==> src/rtl/pipe_rca_pkg.sv <==
// Shared helpers for the segmented pipelined ripple-carry adder.
package pipe_rca_pkg;

    function automatic int nseg(input int width, input int seg_w);
        return width / seg_w;
    endfunction

    function automatic bit seg_cfg_ok(input int width, input int seg_w);
        return (seg_w > 0) && (width >= seg_w) && (width % seg_w == 0);
    endfunction

endpackage

==> src/rtl/rca_seg.sv <==
// Combinational SEG_W-bit ripple-carry segment.
// c_msb (carry into the top bit) exists only with PIPE_RCA_OVF_EN.
module rca_seg #(
    parameter int W = 6
) (
    input  logic [W-1:0] a,
    input  logic [W-1:0] b,
    input  logic         ci,
    output logic [W-1:0] s,
`ifdef PIPE_RCA_OVF_EN
    output logic         c_msb,
`endif
    output logic         co
);

    always_comb begin
        logic c;
        c = ci;
        s = '0;
`ifdef PIPE_RCA_OVF_EN
        c_msb = 1'b0;
`endif
        for (int i = 0; i < W; i++) begin
`ifdef PIPE_RCA_OVF_EN
            if (i == W - 1) c_msb = c;
`endif
            s[i] = a[i] ^ b[i] ^ c;
            c    = (a[i] & b[i]) | (c & (a[i] ^ b[i]));
        end
        co = c;
    end

endmodule

==> src/rtl/pipe_rca.sv <==
// Pipelined segmented add/sub with valid/ready backpressure.
// Define PIPE_RCA_OVF_EN to add the signed-overflow output ovf.
module pipe_rca
    import pipe_rca_pkg::*;
#(
    parameter int WIDTH = 12,
    parameter int SEG_W = 6
) (
    input  logic             clk,
    input  logic             rst_n,
    input  logic             in_valid,
    output logic             in_ready,
    input  logic [WIDTH-1:0] a,
    input  logic [WIDTH-1:0] b,
    input  logic             cin,
    input  logic             sub,
    output logic             out_valid,
    input  logic             out_ready,
    output logic [WIDTH-1:0] r,
`ifdef PIPE_RCA_OVF_EN
    output logic             ovf,
`endif
    output logic             cout
);

    localparam int NSEG = nseg(WIDTH, SEG_W);

    if (!seg_cfg_ok(WIDTH, SEG_W)) begin : g_cfg_err
        $error("pipe_rca: WIDTH must be a nonzero multiple of SEG_W");
    end

    typedef struct packed {
        logic             valid;
        logic             carry;
`ifdef PIPE_RCA_OVF_EN
        logic             ovf;
`endif
        logic [WIDTH-1:0] res;
        logic [WIDTH-1:0] a;
        logic [WIDTH-1:0] b;
    } stage_t;

    stage_t           pl_q   [NSEG];
    stage_t           pl_d   [NSEG];
    logic [NSEG-1:0]  adv;
    logic [WIDTH-1:0] op_a   [NSEG];
    logic [WIDTH-1:0] op_b   [NSEG];
    logic [WIDTH-1:0] res_in [NSEG];
    logic [NSEG-1:0]  ci;
    logic [NSEG-1:0]  vin;
    logic [SEG_W-1:0] sum    [NSEG];
    logic [NSEG-1:0]  co;
`ifdef PIPE_RCA_OVF_EN
    logic [NSEG-1:0]  cm;
`endif

    // Advance chain runs back from the output so bubbles collapse.
    always_comb begin
        logic nxt;
        nxt = out_ready | ~pl_q[NSEG-1].valid;
        adv = '0;
        adv[NSEG-1] = nxt;
        for (int k = NSEG - 2; k >= 0; k--) begin
            nxt    = ~pl_q[k].valid | nxt;
            adv[k] = nxt;
        end
    end

    always_comb begin
        op_a[0]   = a;
        op_b[0]   = sub ? ~b : b;
        ci[0]     = sub ^ cin;
        vin[0]    = in_valid;
        res_in[0] = '0;
        for (int k = 1; k < NSEG; k++) begin
            op_a[k]   = pl_q[k-1].a;
            op_b[k]   = pl_q[k-1].b;
            ci[k]     = pl_q[k-1].carry;
            vin[k]    = pl_q[k-1].valid;
            res_in[k] = pl_q[k-1].res;
        end
    end

    for (genvar k = 0; k < NSEG; k++) begin : g_seg
        rca_seg #(.W(SEG_W)) u_seg (
            .a     (op_a[k][k*SEG_W +: SEG_W]),
            .b     (op_b[k][k*SEG_W +: SEG_W]),
            .ci    (ci[k]),
            .s     (sum[k]),
`ifdef PIPE_RCA_OVF_EN
            .c_msb (cm[k]),
`endif
            .co    (co[k])
        );
    end

    always_comb begin
        for (int k = 0; k < NSEG; k++) begin
            pl_d[k] = pl_q[k];
            if (adv[k]) begin
                pl_d[k].valid = vin[k];
                pl_d[k].carry = co[k];
                pl_d[k].res   = res_in[k];
                pl_d[k].res[k*SEG_W +: SEG_W] = sum[k];
                pl_d[k].a     = op_a[k];
                pl_d[k].b     = op_b[k];
`ifdef PIPE_RCA_OVF_EN
                pl_d[k].ovf   = cm[k] ^ co[k];
`endif
            end
        end
    end

    always_ff @(posedge clk or negedge rst_n) begin
        if (!rst_n) begin
            for (int k = 0; k < NSEG; k++) pl_q[k] <= '0;
        end else begin
            for (int k = 0; k < NSEG; k++) pl_q[k] <= pl_d[k];
        end
    end

    assign in_ready  = adv[0];
    assign out_valid = pl_q[NSEG-1].valid;
    assign r         = pl_q[NSEG-1].res;
    assign cout      = pl_q[NSEG-1].carry;
`ifdef PIPE_RCA_OVF_EN
    assign ovf       = pl_q[NSEG-1].ovf;
`endif

endmodule

==> config.mk <==
export PLATFORM = asap7
export DESIGN_NAME = pipe_rca
export DESIGN_NICKNAME = d
export VERILOG_FILES = /design/src/rtl/pipe_rca_pkg.sv /design/src/rtl/rca_seg.sv /design/src/rtl/pipe_rca.sv
export SDC_FILE = /design/constraint.sdc
export NUM_CORES = 1
export LEC_CHECK = 0
export ABC_AREA = 1
export BUFFER_PORTS_ARGS = -buffer_cell BUFx2_ASAP7_75t_R
export CORE_MARGIN = 1
export CORE_UTILIZATION = 57
export CORNER = BC
export DETAILED_ROUTE_END_ITERATION = 8
export PLACE_DENSITY = 0.82
export SLEW_MARGIN = 15
export SYNTH_ARGS = -nofsm -noshare
export SYNTH_HDL_FRONTEND = slang
export SYNTH_SLANG_ARGS = --single-unit
==> constraint.sdc <==
# times in ps, capacitances in fF
create_clock -name clk -period 290 [get_ports clk]
set_input_delay 0 -clock clk [delete_from_list [all_inputs] [get_ports clk]]
set_output_delay 0 -clock clk [all_outputs]
set_load 2 [all_outputs]
==> insert_results.sql, run 1 <==
INSERT INTO impl_metrics (metric_group, metric, value, unit) VALUES
('global_route', 'first_global_vias', '2005', ''),
('cts', 'post_cts.resized_instances', '0', ''),
('critical_path', 'critical_path.n_buffers_inverters', '6', ''),
('floorplanning', 'die_area', '92.1', 'µm²'),
('timing', 'timing.final.crit_share', '93.3', '%'),
('status', 'outcome', 'complete, no violations', ''),
('synth', 'post_synth_fa_ha_maj_area_fraction', '7.44', '%'),
('global_route', 'gr_usage_total', '7.38', '%'),
('floorplanning', 'floorplan.rows', '27', ''),
('floorplanning', 'die-width', '9.60', 'µm'),
('cts', 'clock_path_buffers', '2', ''),
('hold_path', 'hold_path.class', 'in2async', ''),
('placement', 'cell_count_after_placement', '330', ''),
('global_route', 'grt_first_pass_wirelength', '847', 'µm'),
('route', 'detail_route.drc_violations', '0', ''),
('synth', 'synth_largest_type_area_fraction', '39.1', '%'),
('cts', 'cts_root_buffer', 'BUFx2', ''),
('finish', 'final_cells', '374', ''),
('synth', 'synthSimpleGateAreaFrac', '28.9', '%'),
('synth', 'synth-seq-area-share', '39.1', '%'),
('synth', 'netlist_instances', '218', ''),
('placement', 'placement.io_buffers', '44', ''),
('placement', 'detailedPlacementHpwl', '342', 'µm'),
('cts', 'clkSlewWorstSetupHoldPaths', '22', 'ps'),
('timing', 'slew_headroom', '66.2', '%'),
('critical_path', 'cpPeakStageDelay', '41', 'ps'),
('timing', 'highest_clock_rate', '3700', 'MHz'),
('timing', 'worstMarginPinSlew', '108', 'ps'),
('timing', 'setup_repair_after_global_routing_missed_its_margin', 'no', ''),
('job', 'cap_violations', '0', ''),
('critical_path', 'worst_path_max_delay_cell', 'DFFASRHQNx1', ''),
('synth', 'synth-compound-area-share', '4.61', '%'),
('critical_path', 'timing.critical_path.required', '315', 'ps'),
('critical_path', 'crit_family', 'adder cells', ''),
('finish', 'layout-drive-gt1-share', '41.9', '%'),
('route', 'final_antenna_net_count', '0', ''),
('critical_path', 'worst-setup-path-type', 'reg2reg', ''),
('power_and_ir_drop', 'leakage', '21.5', 'nW'),
('timing', 'skew', '3.44', 'ps'),
('power_and_ir_drop', 'irDropWorstVdd', '3.39', 'mV'),
('global_route', 'maximum_number_of_pins_on_one_net_before_global_route_repair', '40', ''),
('synth', 'post_synthesis_mean_instance_area', '0.151', 'µm²'),
('synth', 'synth.lib_cells_used.distinct', '21', ''),
('floorplanning', 'initial_utilization', '59.7', '%'),
('timing', 'setup_viol', '0', ''),
('cts', 'clk_latency_worst_skew_pair', '38', 'ps'),
('timing', 'final_sum_of_negative_setup_slack', '0', 'ps'),
('cts', 'post_cts.repair.setup_buffers', '0', ''),
('power_and_ir_drop', 'design_power_total', '0.623', 'mW'),
('cts', 'clock_sink_count', '34', ''),
('route', 'post_drt_wl_per_cell', '1.23', 'µm'),
('synth', 'synth-seq-cells', '34', ''),
('finish', 'postLayoutCellArea', '40.7', 'µm²'),
('synth', 'netlist_top_cells_area', 'DFFASRHQNx1, NAND2x1, FAx1, NAND3x2, INVx1', ''),
('synth', 'syn-cell-area', '32.9', 'µm²'),
('timing', 'timing_max_transition_violations_final', '0', ''),
('synth', 'share_of_the_synthesized_netlist_area_taken_by_xor_and_xnor_gates', '6.33', '%'),
('critical_path', 'startpoint_class_of_the_critical_path', 'flop', ''),
('global_route', 'globalRouteOverflowTotal', '0', ''),
('critical_path', 'path_cells', 'INVx1 > FAx1 > INVx1 > FAx1 > INVx1 > FAx1 > INVx1 > FAx1 > INVx1 > FAx1 > INVx1 > FAx1 > OAI21x1', ''),
('floorplanning', 'die_h', '9.60', 'µm'),
('route', 'drt_first_iter_violations', '47', ''),
('route', 'vias_per_cell', '5.06', ''),
('route', 'firstDrtPassIters', '3', ''),
('finish', 'antennaDiodeCount', '0', ''),
('cts', 'cts_tree', 'done', ''),
('critical_path', 'worst_setup_path_end_kind', 'flop', ''),
('route', 'detail_route.wirelength', '459', 'µm'),
('critical_path', 'crit_path_max_fanout', '2', ''),
('placement', 'place_area', '37.2', 'µm²'),
('synth', 'synth_area_leader_cell', 'DFFASRHQNx1', '');
kinds of logic (layout without fill, tap and decap cells):
group                    Yosys count  in the layout
XOR/XNOR                          13             13
buffers and inverters             71            140
flip-flops                        34             34
other                              1             34
AO/OA/AOI/OAI                     14             14
adder cells (fa/ha/maj)           12             12
AND/OR/NAND/NOR                   73             73
final timing paths:
kind	startpoint	to	slack (ps)	cells past startpoint
max in group asynchronous	rst_n	r[8]$_DFFE_PN0P_	267	3
worst min register to register	pl_q[62]$_DFFE_PN0P_	r[0]$_DFFE_PN0P_	48	2
worst min-delay path	rst_n	r[1]$_DFFE_PN0P_	1	3
worst max register to register	ci[1]$_DFFE_PN0P_	r[11]$_DFFE_PN0P_	20	13
worst max-delay path	ci[1]$_DFFE_PN0P_	r[11]$_DFFE_PN0P_	20	13
min in group clk	out_ready	r[7]$_DFFE_PN0P_	2	4
synth_stat cells:
master and count:
AO21x1 1, BUFx12f 2, BUFx2 13, BUFx3 4, BUFx4f 1, BUFx6f 2, DFFASRHQNx1 34, FAx1 12
INVx1 46, INVx2 3, NAND2x1 41, NAND2x2 11, NAND3x1 11, NAND3x2 8, NOR2x2 1, OA21x2 6
OAI21x1 7, OR2x2 1, TIEHIx1 1, XNOR2x2 1, XOR2x2 12
worst reg2reg max path: stages (launching register included):
cell         delay, ps
DFFASRHQNx1         41
INVx1               17
FAx1                20
INVx1               12
FAx1                17
INVx1               12
FAx1                17
INVx1               12
FAx1                18
INVx1               13
FAx1                17
INVx1               12
FAx1                37
OAI21x1             14
metrics by stage:
| step | util (%) | hold WS [ps] | setup slack, ps |
|---|---|---|---|
| 4_1_cts | 73.9 | 1.59 | 18.6 |
| 5_1_grt | 73.9 | 1.17 | 3.44 |
| 6_report | 73.9 | 1.27 | 19.6 |
| 3_3_place_gp | 67.6 | 14.2 | 14.9 |
| 3_5_place_dp | 67.6 | 14.5 | 8.84 |
| 2_1_floorplan | - | -16.9 | 25.6 |
power by group:
group          internal (mW)  switching (mW)  leakage (nW)  total, mW
Clock                 0.0661          0.0581         0.641      0.124
Sequential             0.213          0.0175          4.02      0.231
Combinational          0.112           0.156          16.9      0.268
Total                  0.392           0.231          21.5      0.623
flip-flops by register name (all words and copies together), names as in the netlist:
name       cells
ci             1
cout           1
op_a           6
op_b           6
out_valid      1
pl_q           7
r             12
final cells by class:
class	instances	area [µm²]
multi-input cells	112	15.6
fillers	274	14.4
flip-flops and latches	34	12.9
repair buffers	83	6.15
inverters	49	2.19
well taps	54	1.57
tie cells	34	1.49
clock buffers	8	0.846
layout by cell type, fill, tap and decap left out:
cell type / count
OA21x2: 6
BUFx12: 1
TIEHIx1: 34
NAND2x1: 41
NOR2x2: 1
XNOR2x2: 1
OAI21x1: 7
BUFx3: 2
NAND3x1: 11
NAND2x2: 11
AO21x1: 1
INVx2: 3
OR2x2: 1
INVx1: 46
BUFx2: 86
NAND3x2: 8
BUFx6f: 1
DFFASRHQNx1: 34
XOR2x2: 12
BUFx8: 1
FAx1: 12
layer usage:
metal / GRT usage (%) / vias up / wire (µm)
M1: - / 751 / -
M6: 0 / 0 / 0
M3: 15.3 / 98 / 227
M5: 3.38 / 0 / 25
M7: 0 / - / 0
M4: 3.15 / 24 / 54
M2: 14.4 / 1020 / 152
Power figures use the tool's default switching activity.
==> run 2: changes to the inputs <==
Settings changed: CORE_UTILIZATION 57 to 61, PLACE_DENSITY 0.82 to default, PLACE_DENSITY_LB_ADDON from default to 0.1.
Clock period 290 ps to 322 ps, I/O delays scaled along.
==> run 2 against run 1 <==
The flow now finishes with violations (negative hold slack). Utilization up 5.6 points. Sequential power down 10%. Sequential share of layout area about the same. Die area down 5.2%. Power down 9.9%. First-iteration DRC count down 36%. Cell area down 0.11%. Final cell count down 0.53%. Largest cell class unchanged.
==> insert_results.sql, run 2 (same netlist as run 1, synthesis figures left out) <==
INSERT INTO impl_metrics (metric_group, metric, value, unit) VALUES
('global_route', 'globalRouteOverflowTotal', '0', ''),
('floorplanning', 'initial_utilization', '64.3', '%'),
('floorplanning', 'die-width', '9.35', 'µm'),
('placement', 'place_congestion', '0.540', ''),
('placement', 'place_area', '37.2', 'µm²'),
('cts', 'cts_tree', 'done', ''),
('global_route', 'first_global_vias', '1753', ''),
('finish', 'final_cells', '372', ''),
('timing', 'finalCriticalPeriod', '272', 'ps'),
('timing', 'fin_hold_ws', '-0.922', 'ps'),
('status', 'failed_checks', 'negative hold slack', ''),
('floorplanning', 'pin_count', '45', ''),
('hold_path', 'hold_path.class', 'in2async', ''),
('route', 'final_antenna_net_count', '0', ''),
('timing', 'timing.final.crit_share', '84.5', '%'),
('timing', 'slew_headroom', '60.5', '%'),
('critical_path', 'startpoint_class_of_the_critical_path', 'flop', ''),
('finish', 'layout-drive-gt1-share', '41.9', '%'),
('floorplanning', 'floorplan.rows', '26', ''),
('route', 'vias_per_cell', '4.96', ''),
('cts', 'post_cts.resized_instances', '0', ''),
('finish', 'fillCellCount', '248', ''),
('placement', 'detailedPlacementHpwl', '322', 'µm'),
('finish', 'ff_latch_area', '12.9', 'µm²'),
('route', 'firstDrtPassIters', '3', ''),
('cts', 'cts_root_buffer', 'BUFx2', ''),
('timing', 'setup_repair_after_global_routing_missed_its_margin', 'no', ''),
('critical_path', 'worst_setup_path_end_kind', 'flop', ''),
('cts', 'clock_sink_count', '34', ''),
('global_route', 'gr_usage_total', '6.70', '%'),
('global_route', 'grt_first_pass_wirelength', '753', 'µm'),
('cts', 'clk_latency_worst_skew_pair', '38', 'ps'),
('route', 'post_drt_wl_per_cell', '1.16', 'µm'),
('global_route', 'maximum_number_of_pins_on_one_net_before_global_route_repair', '35', ''),
('cts', 'cts_inserted_buffers', '5', ''),
('route', 'vias', '1845', ''),
('cts', 'htree_levels', '2', ''),
('critical_path', 'worst-setup-path-type', 'reg2reg', ''),
('timing', 'finalHoldViolCount', '1', ''),
('cts', 'clkSlewWorstSetupHoldPaths', '25', 'ps'),
('timing', 'postLayoutSetupSlackWorst', '50.0', 'ps'),
('timing', 'highest_clock_rate', '3680', 'MHz'),
('timing', 'final_sum_of_negative_setup_slack', '0', 'ps'),
('finish', 'layout_commonest_cell', 'BUFx2', ''),
('power_and_ir_drop', 'cellPowerDensity', '13800', 'nW/µm²'),
('critical_path', 'path_cells', 'INVx1 > FAx1 > INVx1 > FAx1 > INVx1 > FAx1 > INVx1 > FAx1 > INVx1 > FAx1 > INVx1 > FAx1 > OAI21x1', ''),
('floorplanning', 'die_area', '87.3', 'µm²'),
('route', 'detail_route.wirelength', '431', 'µm'),
('timing', 'skew', '3.69', 'ps'),
('finish', 'largest_register_ff_count', '12', ''),
('timing', 'timing_max_transition_violations_final', '0', ''),
('critical_path', 'cpPeakStageDelay', '42', 'ps'),
('floorplanning', 'placeableCoreArea', '51.2', 'µm²'),
('finish', 'postLayoutCellArea', '40.7', 'µm²'),
('power_and_ir_drop', 'leakage', '21.5', 'nW'),
('route', 'drt_first_iter_violations', '30', ''),
('power_and_ir_drop', 'irDropWorstVdd', '3.37', 'mV'),
('placement', 'cell_count_after_placement', '328', ''),
('status', 'outcome', 'finished with violations', ''),
('finish', 'multi_input_area', '15.6', 'µm²'),
('critical_path', 'worst_path_max_delay_cell', 'DFFASRHQNx1', ''),
('critical_path', 'cp_data_arrival_time', '296', 'ps'),
('critical_path', 'timing.critical_path.required', '346', 'ps'),
('finish', 'layout_common_cells', 'BUFx2, INVx1, NAND2x1, DFFASRHQNx1, TIEHIx1', ''),
('placement', 'placement.io_buffers', '44', ''),
('timing', 'setup_viol', '0', ''),
('timing', 'worstMarginPinSlew', '126', 'ps'),
('cts', 'clock_path_buffers', '2', ''),
('route', 'detail_route.drc_violations', '0', ''),
('power_and_ir_drop', 'design_power_total', '0.561', 'mW'),
('job', 'cap_violations', '0', ''),
('placement', 'dp_worst_setup_slack', '52.5', 'ps'),
('finish', 'antennaDiodeCount', '0', ''),
('finish', 'synthToLayoutAreaGrowth', '23.5', '%'),
('finish', 'nets_finish', '361', ''),
('critical_path', 'crit_path_max_fanout', '2', ''),
('finish', 'final_util', '79.5', '%'),
('floorplanning', 'die_h', '9.35', 'µm');
-- run 2: worst max-delay path: cells and delay by family, from the launching register on --
family	cells	cell delay [ps]
fa+ha+maj	6	124
buf+inv	6	77
flops	1	42
compound gates	1	13
-- run 2: worst paths after layout --
| check | start | end | slack, ps | depth (start not counted) |
|---|---|---|---|---|
| worst max-delay path | ci[1]$_DFFE_PN0P_ | r[11]$_DFFE_PN0P_ | 50 | 13 |
| worst min-delay path | rst_n | pl_q[62]$_DFFE_PN0P_ | -0.9 | 3 |
| worst max register to register | ci[1]$_DFFE_PN0P_ | r[11]$_DFFE_PN0P_ | 50 | 13 |
| worst min register to register | r[1]$_DFFE_PN0P_ | r[1]$_DFFE_PN0P_ | 49 | 2 |
| max in group asynchronous | rst_n | op_a[11]$_DFFE_PN0P_ | 298 | 3 |
| min in group clk | b[11] | op_b[11]$_DFFE_PN0P_ | 2 | 5 |
-- run 2: layer usage --
| layer | vias to the layer above | routed length (µm) | share of wire, % | global-route usage [%] |
|---|---|---|---|---|
| M6 | 0 | 0 | 0 | 0 |
| M4 | 20 | 48 | 11 | 3.23 |
| M5 | 0 | 18 | 4.2 | 2.84 |
| M3 | 85 | 204 | 47 | 12.5 |
| M1 | 751 | - | - | - |
| M7 | - | 0 | 0 | 0 |
| M2 | 989 | 159 | 37 | 14.5 |
-- run 2: area by class of cell --
type	count	area share, %
multi-input cells	112	38.3
repair buffers	83	15.1
clock buffers	7	1.90
well taps	52	3.73
flip-flops and latches	34	31.7
inverters	49	5.38
clock inverters	1	0.215
tie cells	34	3.66
-- run 2: what timing repair did --
action | 4_1_cts | 5_1_grt
endpoints found under the hold margin | 53 | 1
setup buffers | 0 | 0
hold buffers | 35 | 1
-- run 2: power by group --
part | internal, mW | total (mW) | switching, mW
logic | 0.102 | 0.241 | 0.139
registers | 0.192 | 0.208 | 0.0158
clock network | 0.0577 | 0.112 | 0.0545
total | 0.351 | 0.561 | 0.210
==> run 3: changes to the inputs <==
Settings changed: CORE_UTILIZATION 61 to 51.
Clock period 322 ps to 240 ps, I/O delays scaled along.
==> run 3 against run 2 <==
The flow finishes with violations (negative setup slack). Largest cell class unchanged. Global-route usage decreased by 0.33 points. Wire length increased by 7.0%. First-iteration DRC count increased by 57%. Final cell count increased by 2.7%. Count of clock-buffer cells in the layout unchanged. Largest power group unchanged. Via count increased by 0.60%. Worst hold slack improved by 2.5 ps. Highest routed layer unchanged. Worst setup slack got worse by 73 ps. Power increased by 27%. Maximum frequency increased by 3.3%.
==> insert_results.sql, run 3 (same netlist as run 1, synthesis figures left out) <==
INSERT INTO impl_metrics (metric_group, metric, value, unit) VALUES
('timing', 'timing_max_transition_violations_final', '0', ''),
('cts', 'post_cts.repair.setup_buffers', '0', ''),
('timing', 'timing.final.crit_share', '110', '%'),
('timing', 'highest_clock_rate', '3800', 'MHz'),
('route', 'firstDrtPassIters', '5', ''),
('placement', 'place_congestion', '0.527', ''),
('critical_path', 'crit_path_max_fanout', '2', ''),
('critical_path', 'worst-setup-path-type', 'reg2reg', ''),
('global_route', 'first_global_vias', '1938', ''),
('placement', 'placement.io_buffers', '44', ''),
('power_and_ir_drop', 'irDropWorstVdd', '3.19', 'mV'),
('route', 'post_drt_wl_per_cell', '1.21', 'µm'),
('floorplanning', 'die_area', '101', 'µm²'),
('timing', 'final_sum_of_negative_setup_slack', '-23.2', 'ps'),
('finish', 'synthToLayoutAreaGrowth', '24.3', '%'),
('critical_path', 'worst_path_most_repeated_cell', 'FAx1', ''),
('cts', 'clk_latency_worst_skew_pair', '37', 'ps'),
('route', 'detail_route.drc_violations', '0', ''),
('job', 'cap_violations', '0', ''),
('status', 'outcome', 'finished with violations', ''),
('finish', 'layout_commonest_cell', 'BUFx2', ''),
('route', 'drt_first_iter_violations', '47', ''),
('cts', 'cts_tree', 'done', ''),
('critical_path', 'cp_data_arrival_time', '287', 'ps'),
('power_and_ir_drop', 'design_power_total', '0.714', 'mW'),
('finish', 'layout-drive-gt1-share', '43.2', '%'),
('power_and_ir_drop', 'leakage', '21.5', 'nW'),
('power_and_ir_drop', 'cellPowerDensity', '17500', 'nW/µm²'),
('timing', 'finalHoldViolCount', '0', ''),
('finish', 'fillCellCount', '370', ''),
('timing', 'finalCriticalPeriod', '263', 'ps'),
('critical_path', 'worst_setup_path_end_kind', 'flop', ''),
('floorplanning', 'die-width', '10.0', 'µm'),
('route', 'detail_route.wirelength', '461', 'µm'),
('hold_path', 'hold_path.class', 'in2async', ''),
('critical_path', 'crit_family', 'adder cells', ''),
('route', 'vias_per_cell', '4.86', ''),
('cts', 'clock_path_buffers', '2', ''),
('floorplanning', 'initial_utilization', '52.6', '%'),
('timing', 'setup_viol', '1', ''),
('global_route', 'grt_first_pass_wirelength', '817', 'µm'),
('critical_path', 'critical_path.n_buffers_inverters', '6', ''),
('route', 'final_antenna_net_count', '0', ''),
('global_route', 'maximum_number_of_pins_on_one_net_before_global_route_repair', '35', ''),
('floorplanning', 'floorplan.rows', '29', ''),
('placement', 'detailedPlacementHpwl', '349', 'µm'),
('finish', 'largest_register_ff_count', '12', ''),
('critical_path', 'timing.critical_path.required', '264', 'ps'),
('finish', 'ff_latch_area', '12.9', 'µm²'),
('cts', 'htree_levels', '2', ''),
('finish', 'layout_common_cells', 'BUFx2, INVx1, NAND2x1, DFFASRHQNx1, TIEHIx1', ''),
('global_route', 'gr_usage_total', '6.37', '%'),
('cts', 'clock_sink_count', '34', ''),
('timing', 'worstMarginPinSlew', '111', 'ps'),
('critical_path', 'worst_path_max_delay_cell', 'DFFASRHQNx1', ''),
('timing', 'postLayoutSetupSlackWorst', '-23.2', 'ps'),
('cts', 'cts_root_buffer', 'BUFx2', ''),
('floorplanning', 'placeableCoreArea', '62.6', 'µm²'),
('cts', 'cts_inserted_buffers', '5', ''),
('timing', 'slew_headroom', '65.3', '%'),
('critical_path', 'cpPeakStageDelay', '45', 'ps'),
('finish', 'antennaDiodeCount', '0', ''),
('placement', 'dp_worst_setup_slack', '-19.5', 'ps'),
('cts', 'post_cts.resized_instances', '0', ''),
('route', 'vias', '1856', ''),
('critical_path', 'path_cells', 'INVx2 > FAx1 > INVx1 > FAx1 > INVx1 > FAx1 > INVx1 > FAx1 > INVx1 > FAx1 > INVx1 > FAx1 > OAI21x1', ''),
('timing', 'skew', '3.05', 'ps'),
('global_route', 'globalRouteOverflowTotal', '0', ''),
('timing', 'setup_repair_after_global_routing_missed_its_margin', 'yes', ''),
('finish', 'multi_input_area', '15.6', 'µm²'),
('finish', 'nets_finish', '366', ''),
('cts', 'clkSlewWorstSetupHoldPaths', '22', 'ps'),
('status', 'failed_checks', 'negative setup slack', ''),
('floorplanning', 'pin_count', '45', ''),
('floorplanning', 'die_h', '10.0', 'µm'),
('critical_path', 'startpoint_class_of_the_critical_path', 'flop', '');
[run 3: cell count changes in the layout (fill, tap and decap cells not counted)]
cell    delta
BUFx2      +1
INVx2      +2
BUFx12     -1
BUFx8      -1
INVx1      -2
BUFx6f     -1
BUFx3      +7
INVx4      -1
[run 3: final timing paths]
kind                                     start                   end  slack [ps]  depth (start not counted)
setup reg to reg           op_b[6]$_DFFE_PN0P_     r[11]$_DFFE_PN0P_         -23                         13
min in group clk                     out_ready      r[6]$_DFFE_PN0P_           3                          4
hold / removal                           rst_n  pl_q[63]$_DFFE_PN0P_           2                          3
hold reg to reg               r[4]$_DFFE_PN0P_      r[4]$_DFFE_PN0P_          48                          2
max in group asynchronous                rst_n      r[8]$_DFFE_PN0P_         215                          3
setup / recovery           op_b[6]$_DFFE_PN0P_     r[11]$_DFFE_PN0P_         -23                         13
[run 3: worst register-to-register path, stage delays in order, from the launching register on]
cell and delay (ps):
DFFASRHQNx1 45, INVx2 10, FAx1 18, INVx1 12, FAx1 17, INVx1 12, FAx1 17, INVx1 12
FAx1 18, INVx1 13, FAx1 17, INVx1 13, FAx1 36, OAI21x1 12
[run 3: report_power, final]
group	internal [mW]	switching [mW]	total, mW
clock	0.0387	0.0672	0.106
combinational	0.141	0.189	0.329
sequential	0.258	0.0217	0.279
total	0.437	0.278	0.714
[run 3: cell type report]
type	instances	share of cell area (%)
inverters	49	5.42
flip-flops and latches	34	31.5
multi-input cells	112	38.1
repair buffers	88	16.0
clock buffers	7	1.25
well taps	58	4.13
tie cells	34	3.64
[run 3: metal layers]
metal  part of all wire (%)  routed length [µm]  vias up  global-route usage, %
M5                      4.6                  21        0                   2.55
M7                        0                   0        -                      0
M1                        -                   -      760                      -
M3                       48                 223       85                   13.1
M4                       11                  51       21                   3.10
M2                       36                 164      990                   12.5
M6                        0                   0        0                      0
[run 3: repair_timing]
| action | CTS | global route |
|---|---|---|
| gates cloned | 0 | 0 |
| hold endpoints to repair | 53 | 0 |
| setup endpoints to repair | 1 | 3 |
| hold buffers | 35 | 0 |
[run 3: metrics by stage]
stage,hold WS (ps),utilization (%),instance area [µm²],std cells
3_3_place_gp,14.2,60.5,37.8,340
4_1_cts,2.31,65.4,40.9,382
2_1_floorplan,-16.9,-,34.4,251
6_report,1.61,65.4,40.9,382
3_5_place_dp,14.2,60.5,37.8,340
5_1_grt,1.99,65.4,40.9,382
